[src/rtl/count_drain_pkg.sv]
`default_nettype none
// ============================================================================
// Module      : count_drain_pkg
// Description : Shared defaults, state encoding and state type for count_drain.
// Revision    : 1.0 - initial release
// ============================================================================
package count_drain_pkg;

   localparam int c_width_def  = 8;
   localparam int c_step_w_def = 3;

   localparam int         c_state_w = 2;
   localparam logic [1:0] c_st_idle = 2'd0;
   localparam logic [1:0] c_st_run  = 2'd1;
   localparam logic [1:0] c_st_done = 2'd2;

   typedef enum logic [c_state_w-1:0] {
      ST_IDLE = c_st_idle,
      ST_RUN  = c_st_run,
      ST_DONE = c_st_done
   } state_t;

endpackage
`default_nettype wire

[src/rtl/cg_cell.sv]
`default_nettype none
// ============================================================================
// Module      : cg_cell
// Description : Latch-based integrated clock gate; enable is captured while
//               clk is low so gclk never glitches.
// Revision    : 1.0 - initial release
// ============================================================================
module cg_cell (
   input  logic clk,
   input  logic gate_en,
   output logic gclk
);

   logic r_en_lat;

   always_latch begin
      if (!clk) begin
         r_en_lat <= gate_en;
      end
   end

   assign gclk = clk & r_en_lat;

endmodule
`default_nettype wire

[src/rtl/count_drain.sv]
`default_nettype none
// ============================================================================
// Module      : count_drain
// Description : Loadable down-counter that drains by a per-cycle step, with a
//               saturating final step, done/underflow pulses and a gated count
//               register.
// Revision    : 1.0 - initial release
// ============================================================================
module count_drain
   import count_drain_pkg::*;
#(
   parameter int WIDTH  = c_width_def,
   parameter int STEP_W = c_step_w_def
) (
   input  logic              clk,
   input  logic              rst,
   input  logic              clear,
   input  logic              load_valid,
   input  logic [WIDTH-1:0]  load_data,
   output logic              load_ready,
   input  logic [STEP_W-1:0] decrease,
   output logic [WIDTH-1:0]  count,
   output logic              busy,
   output logic              done,
   output logic              underflow,
   output logic              gate_en
);

   // Comparisons run in a width wide enough for both operands.
   localparam int c_cw = (WIDTH > STEP_W) ? WIDTH : STEP_W;

   state_t           r_state;
   state_t           w_state_nxt;
   logic [WIDTH-1:0] r_count;
   logic [WIDTH-1:0] w_count_nxt;
   logic             r_done;
   logic             r_underflow;
   logic             w_gate_en;
   logic             w_gclk;
   logic             w_dec_nz;
   logic             w_dec_ge;
   logic             w_dec_gt;
   logic [c_cw-1:0]  w_dec_w;
   logic [c_cw-1:0]  w_cnt_w;

   assign w_dec_w  = c_cw'(decrease);
   assign w_cnt_w  = c_cw'(r_count);
   assign w_dec_nz = |decrease;
   assign w_dec_ge = (w_dec_w >= w_cnt_w);
   assign w_dec_gt = (w_dec_w > w_cnt_w);

   // ------------------------------------------------------------------
   // FSM: state register
   // ------------------------------------------------------------------
   always_ff @(posedge clk or negedge rst) begin
      if (!rst) begin
         r_state <= ST_IDLE;
      end else begin
         r_state <= w_state_nxt;
      end
   end

   // ------------------------------------------------------------------
   // FSM: next-state logic
   // ------------------------------------------------------------------
   always_comb begin
      w_state_nxt = r_state;
      if (clear) begin
         w_state_nxt = ST_IDLE;
      end else begin
         case (r_state)
            ST_IDLE: begin
               if (load_valid) begin
                  w_state_nxt = (load_data != '0) ? ST_RUN : ST_DONE;
               end
            end
            ST_RUN: begin
               if (w_dec_nz && w_dec_ge) begin
                  w_state_nxt = ST_DONE;
               end
            end
            ST_DONE: begin
               w_state_nxt = ST_IDLE;
            end
            default: begin
               w_state_nxt = ST_IDLE;
            end
         endcase
      end
   end

   // ------------------------------------------------------------------
   // FSM: output decode
   // ------------------------------------------------------------------
   always_comb begin
      load_ready = 1'b0;
      busy       = 1'b0;
      case (r_state)
         ST_IDLE: load_ready = 1'b1;
         ST_RUN:  busy       = 1'b1;
         default: begin
            load_ready = 1'b0;
            busy       = 1'b0;
         end
      endcase
   end

   // Pulses are registered on the ungated clock; clear suppresses both.
   always_ff @(posedge clk or negedge rst) begin
      if (!rst) begin
         r_done      <= 1'b0;
         r_underflow <= 1'b0;
      end else begin
         r_done      <= !clear && (r_state == ST_DONE);
         r_underflow <= !clear && (r_state == ST_RUN) && w_dec_gt;
      end
   end

   assign done      = r_done;
   assign underflow = r_underflow;

   // ------------------------------------------------------------------
   // Gated count register
   // ------------------------------------------------------------------
   assign w_gate_en = ((r_state == ST_IDLE) && load_valid)
                    | ((r_state == ST_RUN) && w_dec_nz)
                    | clear;
   assign gate_en   = w_gate_en;

   // The subtraction is only taken when decrease < count, so the step fits WIDTH.
   always_comb begin
      w_count_nxt = r_count;
      if (clear) begin
         w_count_nxt = '0;
      end else if (r_state == ST_IDLE) begin
         w_count_nxt = load_data;
      end else if (w_dec_ge) begin
         w_count_nxt = '0;
      end else begin
         w_count_nxt = r_count - w_dec_w[WIDTH-1:0];
      end
   end

   cg_cell u_cg_cell (
      .clk     (clk),
      .gate_en (w_gate_en),
      .gclk    (w_gclk)
   );

   always_ff @(posedge w_gclk or negedge rst) begin
      if (!rst) begin
         r_count <= '0;
      end else begin
         r_count <= w_count_nxt;
      end
   end

   assign count = r_count;

endmodule
`default_nettype wire
[config.mk]
export PLATFORM = ihp-sg13g2
export DESIGN_NAME = count_drain
export DESIGN_NICKNAME = d
export VERILOG_FILES = /design/src/rtl/count_drain_pkg.sv /design/src/rtl/cg_cell.sv /design/src/rtl/count_drain.sv
export SDC_FILE = /design/constraint.sdc
export NUM_CORES = 1
export LEC_CHECK = 0
export BUFFER_PORTS_ARGS = -buffer_cell sg13g2_buf_2
export CORE_AREA = 24 24 87 90
export CTS_BUF_LIST = sg13g2_buf_8
export DETAILED_ROUTE_END_ITERATION = 8
export DIE_AREA = 0 0 111 114
export PLACE_DENSITY_LB_ADDON = 0.15
export SLEW_MARGIN = 20
export SYNTH_ARGS = -nofsm -noshare
export SYNTH_HDL_FRONTEND = slang
export SYNTH_SLANG_ARGS = --single-unit
[constraint.sdc]
create_clock -name clk -period 1.3 [get_ports clk]
set_input_delay 0.13 -clock clk [delete_from_list [all_inputs] [get_ports clk]]
set_output_delay 0.13 -clock clk [all_outputs]
set_load 0.02 [all_outputs]
# --- Word-level counts from Yosys, hierarchy flattened ---
# Index checks and enable logic that the tools add are counted.
classes:
  addsub: 1
  multipliers: 0
  n_div: 0
  magnitude_cmp: 2
  eq_ne: 4
  shifts: 0
  muxes: 11
  bitwise_logic: 3
  n_reduce_logical: 11
ops:
  columns: ["operator", "count"]
  rows:
  - ["$mux 8", 3]
  - ["$ge 3x8->1", 1]
  - ["$gt 3x8->1", 1]
  - ["$mux 2", 4]
  - ["$reduce_bool 8->1", 1]
  - ["$sub 8x3->8", 1]
  - ["$logic_and 1x1->1", 6]
  - ["$ne 3x3->1 const B", 2]
  - ["$pmux 2 s2", 1]
  - ["$mux 1", 3]
  - ["$reduce_or 3->1", 1]
  - ["$eq 2x1->1 const B", 1]
  - ["$eq 2x2->1 const B", 1]
  - ["$logic_not 2->1", 1]
  - ["$or 1x1->1", 2]
  - ["$reduce_and 2->1", 1]
  - ["$and 1x1->1", 1]
  - ["$logic_not 1->1", 1]
totals:
  regBits: 12
  latchBits: 1
  ram_bits: 0
  mem_bits_ro: 0
  input_bits: 15
  out_inout_bits: 13
  word_cells: 37
  n_memories: 0

# --- Depth between registers and ports, before layout ---
# Gate-level depths: netlist of the first run.
logic_depth:
  depth_word: 5
  depth_mapped: 6
  depth_no_buf: 5

# --- Hierarchy ---
# Synthesis of the first run repeated with hierarchy kept, for this count alone.
hier_totals:
  cells_unflattened: 92
  hier_area_um2: 1400.7
modules_own_cells:
  columns: ["module", "instances", "cells_each", "area_per_inst_um2", "seq_area_each_um2"]
  rows:
  - ["count_drain", 1, 89, 1355.4, 587.9]
  - ["cg_cell", 1, 3, 45.4, 0.0]

==> results of run 1 <==
==> worst max-delay path by stage <==
stage	endpoint	from	cells after the start	slack, ns
6_report	u_cg_cell.r_en_lat$_DLATCH_N_	r_state[0]$_DFFE_PN0P_	4	0.13
5_1_grt	u_cg_cell.r_en_lat$_DLATCH_N_	r_state[0]$_DFFE_PN0P_	4	0.08
4_1_cts	u_cg_cell.r_en_lat$_DLATCH_N_	r_state[0]$_DFFE_PN0P_	4	0.14
3_5_place_dp	u_cg_cell.r_en_lat$_DLATCH_N_	decrease[1]	4	0.05
3_3_place_gp	u_cg_cell.r_en_lat$_DLATCH_N_	decrease[1]	4	0.05
2_1_floorplan	u_cg_cell.r_en_lat$_DLATCH_N_	r_state[0]$_DFFE_PN0P_	4	0.09
==> layer usage <==
layer / share of wire / global-route usage / wire length, um / vias to the layer above
Metal1: - / - / - / 433
Metal2: 0.51 / 0.103 / 1770 / 352
Metal3: 0.47 / 0.0668 / 1620 / 14
Metal4: 0.025 / 0 / 86 / 0
Metal5: 0 / 0 / 0 / -
==> registers in the layout (all words and copies together), names as in the netlist <==
name,flops
underflow,1
r_state,2
count,8
u_cg_cell.r_en_lat,1
done,1
==> power by group <==
group | internal (mW) | switching [mW]
logic | 0.171 | 0.216
clock network | 0.594 | 0.170
registers | 0.552 | 0.0445
total | 1.32 | 0.430
==> cells in the mapped netlist (all sizes together) <==
master / number / area (um2)
a221oi: 4 / 58.1
and2: 1 / 9.07
nand2: 12 / 87.1
nor3: 4 / 43.5
nor4: 2 / 21.8
tiehi: 1 / 7.26
or3: 1 / 12.7
or2: 3 / 27.2
xor2: 2 / 29.0
inv: 8 / 56.2
dllrq: 1 / 29.0
a21oi: 5 / 45.4
nand3b: 1 / 12.7
a21o: 3 / 38.1
and3: 1 / 12.7
nand3: 1 / 9.07
dfrbpq: 12 / 588
o21ai: 12 / 109
xnor2: 6 / 87.1
nor2: 7 / 54.4
buf: 1 / 14.5
and4: 1 / 14.5
nor2b: 3 / 34.5
==> kinds of logic (layout without fill, tap and decap cells) <==
group,count (synthesis),count (layout),synth area share
DFF,12,12,0.420
AOI/OAI and AO/OA,24,24,0.179
other,1,1,0.00518
and+or+nand+nor,37,37,0.242
latches,1,1,0.0207
xor gates and xnor gates,8,8,0.0829
buffers and inverters,9,62,0.0505
==> critical path: stages, from the launching register on <==
cell      delay, ns
dfrbpq_1       0.17
inv_1          0.08
nand2_1        0.10
o21ai_1        0.06
a21o_1         0.14
==> layout make-up <==
type                            instances  area, um2
Inverter                                8       56.2
Fill cell                             224       1710
Tie cell                                1       7.26
Sequential cell                        13        617
Clock buffer                           11        259
Timing Repair Buffer                   42        445
Clock inverter                          1       5.44
Multi-Input combinational cell         69        706
==> reports/qor.csv, run 1 <==
metric,value,unit
status,"complete, no violations",
post-route design area,0.00210,mm2
type of origin of the critical path,flop,
router iterations before antenna repair,5,
Slew @ Worst Pin,0.250,ns
# resized after CTS,0,
via count,799,
share of cells above drive strength 1,0.297,
Avg WL per Cell,24.0,um
Max-Cap Viols,0,
Gate Count Post-Synth,92,
Routed WL,3480,um
Yosys cell types,27,
die area,0.0127,mm2
fin nets,161,
starting density of the core,0.368,
ANT cells,0,
Hold WS,0.0904,ns
mean post-synth cell area,15.2,um2
Syn Nets,107,
DP Worst Slack,0.0490,ns
Setup Total Neg Slack,0,ns
Power Density,834,mW/mm2
"Core Util, Final",0.551,
Clock Latency Late Sink,0.36,ns
IO Pins,28,
"most common cell after layout, fill and taps aside",buf_2,
post-CTS setup buffers,0,
Final Hold Viols,0,
post-DP HPWL,2810,um
worst path required time,0.98,ns
die width,111,um
reg2reg start,r_state[0]$_DFFE_PN0P_,
clk slew on worst S/H paths,0.02,ns
worst r2r path cells,4,
Layout area overhead,49.6,%
"Slew Viols, Final",0,
hold depth,3,
post-route ant nets,0,
CTS tree,done,
largest net degree at the start of global routing,8,
Finish-stage setup viols,0,
site row count,16,
Leak,121,nW
"setup slack, reg-to-reg",0.13,ns
Worst Path Arrival,0.85,ns
pins over their fanout limit,0,
crit path capture type,latch,
Placed Area,0.00167,mm2
"flops & latches, synth",13,
type of the most critical hold path,input port to flop,
vias in the first global route,860,
Netlist Area Pre-Place,0.00140,mm2
total grt overflow,0,
Core Box Area,0.00380,mm2
First DRT Iteration DRCs,41,
Final GP Congestion,0.512,
Die Y,114,um
Critical Path Fanout Max,4,
I/O Buffers,27,
peak supply drop,3860,uV
Worst Hold Path EP,r_state[0]$_DFFE_PN0P_,
RSZ-0062 raised after global routing,no,
crit path kind,flop to latch,
initial antenna violation count,0,
Post-Route Skew,0.0629,ns
GRT Total Usage,0.0412,
post-DR vias/cell,5.51,
first-pass GRT wire length,5410,um
Post-Place Cells,123,
slew margin rel.,0.900,
Tot Pwr,1.75,mW
tap cells,0,
# hold bufs at CTS,10,
Post-route DRC,0,
RR Endpoint,u_cg_cell.r_en_lat$_DLATCH_N_,
hold_sp,load_valid,
Final Worst Setup Slack,0.132,ns
final non-filler cell total,145,
yosys warns,1,
most frequent cells in the layout,"buf_2, o21ai_1, nand2_1, dfrbpq_1, buf_8",
(Power assumes the default switching activity.)
==> run 2, diff against run 1 <==
==> constraint.sdc (replaced) <==
create_clock -name clk -period 1.3 [get_ports clk]
set_input_delay 0.325 -clock clk [delete_from_list [all_inputs] [get_ports clk]]
set_output_delay 0.325 -clock clk [all_outputs]
set_load 0.02 [all_outputs]
==> run 2 against run 1 <==
- clock skew fell by 0.0095 ns
- setup slack lost 0.013 ns
- total power rose by 0.47%
- non-clock buffer count shrank 1
- die area unchanged
- combinational power grew 2%
- global-route usage shrank 0.090 points
- first-iteration DRC count down 20%
- cell count down 0.69%
- largest power group unchanged
==> reports/qor.csv, run 2 (same netlist as run 1, synthesis figures left out) <==
metric,value,unit
post-layout minimum cycle time,1.18,ns
Post-Route Skew,0.0534,ns
status,"complete, no violations",
vias in the first global route,877,
Placed Area,0.00174,mm2
starting density of the core,0.368,
post-route ant nets,0,
pins over their fanout limit,0,
RR Endpoint,u_cg_cell.r_en_lat$_DLATCH_N_,
Slew @ Worst Pin,0.176,ns
CTS tree,done,
Core Box Area,0.00380,mm2
Hold WS,0.131,ns
Max-Cap Viols,0,
# hold bufs at CTS,0,
DP Worst Slack,0,ns
router iterations before antenna repair,4,
Setup Total Neg Slack,0,ns
worst r2r path cells,4,
Finish-stage setup viols,0,
fin nets,160,
worst path required time,0.98,ns
Critical Path Fanout Max,4,
reg2reg start,r_state[0]$_DFFE_PN0P_,
First DRT Iteration DRCs,33,
Final Hold Viols,0,
Worst Hold Path EP,count[7]$_DFF_PN0_,
hold depth,2,
type of origin of the critical path,flop,
slew margin rel.,0.930,
post-DP HPWL,2810,um
Power Density,866,mW/mm2
# resized after CTS,0,
clk slew on worst S/H paths,0.02,ns
Max stage delay on crit path,0.18,ns
site row count,16,
RSZ-0062 raised after global routing,no,
top cell family by delay on the critical path,compound AO/OA/AOI/OAI gates,
Final Worst Setup Slack,0.119,ns
type of the most critical hold path,input port to flop,
die width,111,um
max FFs per register,8,
crit path kind,flop to output pin,
post-CTS setup buffers,0,
Clock Latency Late Sink,0.35,ns
Die Y,114,um
"Critical Path, Cell by Cell","inv_2, nand2_2, o21ai_1, a21o_1, buf_8",
hold_sp,clear,
die area,0.0127,mm2
Layout area overhead,44.8,%
GRT Total Usage,0.0403,
final worst path period share,0.909,
Seq. cell area,617,um2
multi-input logic area,717,um2
Avg WL per Cell,23.7,um
WP buf/inv,2,
Final GP Congestion,0.514,
Worst Path Arrival,0.86,ns
ANT cells,0,
I/O Buffers,27,
Layout fillers,221,
share of cells above drive strength 1,0.333,
instance count on the critical path,5,
"Core Util, Final",0.533,
Tot Pwr,1.76,mW
initial antenna violation count,0,
Achievable Freq,0.846,GHz
IO Pins,28,
"Slew Viols, Final",0,
crit path capture type,output pin,
peak supply drop,6280,uV
total grt overflow,0,
first-pass GRT wire length,5410,um
Post-route DRC,0,
"Slowest-stage cell, CP",dfrbpq_1,
final non-filler cell total,144,
"setup slack, reg-to-reg",0.21,ns
largest net degree at the start of global routing,8,
post-route design area,0.00203,mm2
Post-Place Cells,133,
"most common cell after layout, fill and taps aside",buf_2,
via count,804,
Routed WL,3420,um
post-DR vias/cell,5.58,
Leak,126,nW
most frequent cells in the layout,"buf_2, o21ai_1, buf_8, dfrbpq_1, buf_1",
tap cells,0,
run 2: worst max-delay path by stage:
stage                                       from                            end  slack [ns]
after CTS                 r_state[0]$_DFFE_PN0P_                        gate_en       0.007
after detailed placement             decrease[2]  u_cg_cell.r_en_lat$_DLATCH_N_           0
final                     r_state[0]$_DFFE_PN0P_                        gate_en        0.12
after global placement               decrease[2]  u_cg_cell.r_en_lat$_DLATCH_N_           0
after global routing      r_state[0]$_DFFE_PN0P_                        gate_en        0.05
after floorplan                      decrease[2]  u_cg_cell.r_en_lat$_DLATCH_N_           0
run 2: final cells by class:
type / instances / share of cell area
clock buffers: 11 / 0.128
tie cells: 1 / 0.00358
repair buffers: 41 / 0.180
inverters: 8 / 0.0286
flip-flops and latches: 13 / 0.304
multi-input cells: 69 / 0.353
clock inverters: 1 / 0.00268
run 2: report_power, final:
group	internal, mW	switching (mW)
clock	0.594	0.164
sequential	0.552	0.0500
combinational	0.177	0.219
run 2: layer usage:
layer,GRT usage,vias to the layer above,wire (um)
Metal2,0.0953,365,1730
Metal4,0,0,29
Metal5,0,-,0
Metal3,0.0691,10,1660
Metal1,-,429,-
==> run 3, diff against run 2 <==
Settings changed: CAP_MARGIN set to 30, CORE_AREA 24 24 87 90 to not set, CORE_ASPECT_RATIO set to 0.9, CORE_MARGIN set to 24, CORE_UTILIZATION set to 25, DIE_AREA 0 0 111 114 to not set.
Clock period 1.3 ns to 1 ns, I/O delays scaled along.
==> run 3 against run 2 <==
- flip-flop and latch count unchanged
- cell count up 22%
- the flow now finishes with violations (setup timing)
- highest routed layer unchanged
- design area up 28%
- core utilization down 4.7 points
==> reports/qor.csv, run 3 (same netlist as run 1, synthesis figures left out) <==
metric,value,unit
max FFs per register,8,
site row count,18,
Worst Path Arrival,0.88,ns
Clock Latency Late Sink,0.35,ns
CP endpoint,gate_en,
Max stage delay on crit path,0.15,ns
Avg WL per Cell,23.2,um
Post-Route Skew,0.0527,ns
IO Pins,28,
Finish-stage setup viols,6,
I/O Buffers,27,
Int Power,2.00,mW
DP Worst Slack,-0.201,ns
"Slowest-stage cell, CP",a21o_1,
post-layout minimum cycle time,1.13,ns
First DRT Iteration DRCs,57,
type of the most critical hold path,input port to flop,
Achievable Freq,0.888,GHz
starting density of the core,0.262,
Sequential Power Share,0.296,
ANT cells,0,
Layout fillers,325,
Slew @ Worst Pin,0.196,ns
Final GP Congestion,0.515,
peak supply drop,7600,uV
Tot Pwr,2.65,mW
router iterations before antenna repair,4,
Final Worst Setup Slack,-0.126,ns
tap cells,0,
post-DP HPWL,3110,um
RSZ-0062 raised after global routing,yes,
Post-route DRC,0,
reg2reg start,count[0]$_DFF_PN0_,
switching share of total power,0.244,
worst path required time,0.75,ns
post-route ant nets,0,
vias in the first global route,1029,
Leak,197,nW
fin nets,191,
RR Endpoint,count[4]$_DFF_PN0_,
final worst path period share,1.13,
"Slew Viols, Final",0,
die width,127,um
first-pass GRT wire length,6420,um
post-DR vias/cell,5.33,
Hold WS,0.0498,ns
largest net degree at the start of global routing,9,
slew margin rel.,0.922,
CTS tree,done,
Final Hold Viols,0,
crit path kind,input port to output pin,
Power Density,1020,mW/mm2
most frequent cells in the layout,"buf_1, buf_8, buf_2",
# hold bufs at CTS,0,
multi-input logic area,746,um2
clk slew on worst S/H paths,0.02,ns
type of origin of the critical path,input port,
"most common cell after layout, fill and taps aside",buf_1,
share of cells above drive strength 1,0.423,
pins over their fanout limit,0,
crit path capture type,output pin,
GRT Total Usage,0.0404,
worst r2r path cells,6,
failing checks,setup timing,
Max-Cap Viols,0,
P_sw,0.646,mW
die area,0.0151,mm2
total grt overflow,0,
Layout area overhead,85.9,%
CP Launch Point,decrease[2],
via count,933,
status,"finished, violations left",
clock network power share,0.378,
combinational fraction of design power,0.326,
Die Y,119,um
Critical Path Fanout Max,3,
"Critical Path, Cell by Cell","buf_2, buf_1, nor3_2, o21ai_1, a21o_1, buf_8",
initial antenna violation count,0,
Core Box Area,0.00536,mm2
Seq. cell area,631,um2
"setup slack, reg-to-reg",-0.02,ns
Routed WL,4070,um
[run 3: cell types whose count changed in the layout (fill, tap and decap cells not counted), moves of 2 or more]
cell,before,now
dfrbpq_1,12,4
nor2_1,6,4
nor2_2,1,3
buf_1,12,32
buf_2,28,21
a21oi_1,5,2
a21oi_2,0,3
dfrbpq_2,0,8
buf_8,12,29
[run 3: per-stage QoR]
step                cells  utilization  TNS [ns]  instance area, um2
floorplan              92            -         0                1400
global placement      151        0.350     -1.55                1870
detailed placement    151        0.350     -1.98                1870
CTS                   172        0.454    -0.296                2430
global route          175        0.486     -1.42                2600
finish                175        0.486    -0.313                2600
[run 3: how the worst min path moves through the flow]
| stage | cells after the start | endpoint | start | slack, ns |
|---|---|---|---|---|
| after floorplan | 0 | clock gate | u_cg_cell.r_en_lat$_DLATCH_N_ | 0.15 |
| after global routing | 2 | count[7]$_DFF_PN0_ | clear | 0.03 |
| after global placement | 0 | clock gate | u_cg_cell.r_en_lat$_DLATCH_N_ | 0.15 |
| after detailed placement | 0 | clock gate | u_cg_cell.r_en_lat$_DLATCH_N_ | 0.15 |
| final | 2 | count[7]$_DFF_PN0_ | clear | 0.05 |
| after CTS | 2 | count[7]$_DFF_PN0_ | clear | 0.04 |
[run 3: power groups by stage]
stage | Clock [mW] | Combinational (mW) | Sequential [mW]
after floorplan | 0.0392 | 0.268 | 0.817
after global placement | 0.0392 | 0.559 | 0.765
after detailed placement | 0.0392 | 0.560 | 0.766
after CTS | 1.01 | 0.756 | 0.771
after global routing | 1.05 | 0.942 | 0.794
final | 1.00 | 0.863 | 0.785
[run 3: area by class of cell]
cell class	instances	area share
tie cells	1	0.00279
flip-flops and latches	13	0.243
multi-input cells	69	0.286
clock buffers	11	0.0997
clock inverters	1	0.00209
repair buffers	72	0.343
inverters	8	0.0237
[run 3: repair_timing]
action                                  CTS  global route
pin swaps                                13            11
setup buffers                             9             6
endpoints found under the hold margin     0             0
resized for setup                        30            21
endpoints found under the setup margin   19            23
[run 3: per-layer routing]
layer   track usage  wire length [um]  vias up
Metal1            -                 -      493
Metal2       0.0999              2100      424
Metal3       0.0645              1830       16
Metal4      0.00124               139        0
Metal5            0                 0        -
[run 3: critical path, delay by kind of cell]
kind | cells | cell delay (ns)
buf+inv | 3 | 0.23
simple gates | 1 | 0.14
compound gates | 2 | 0.24
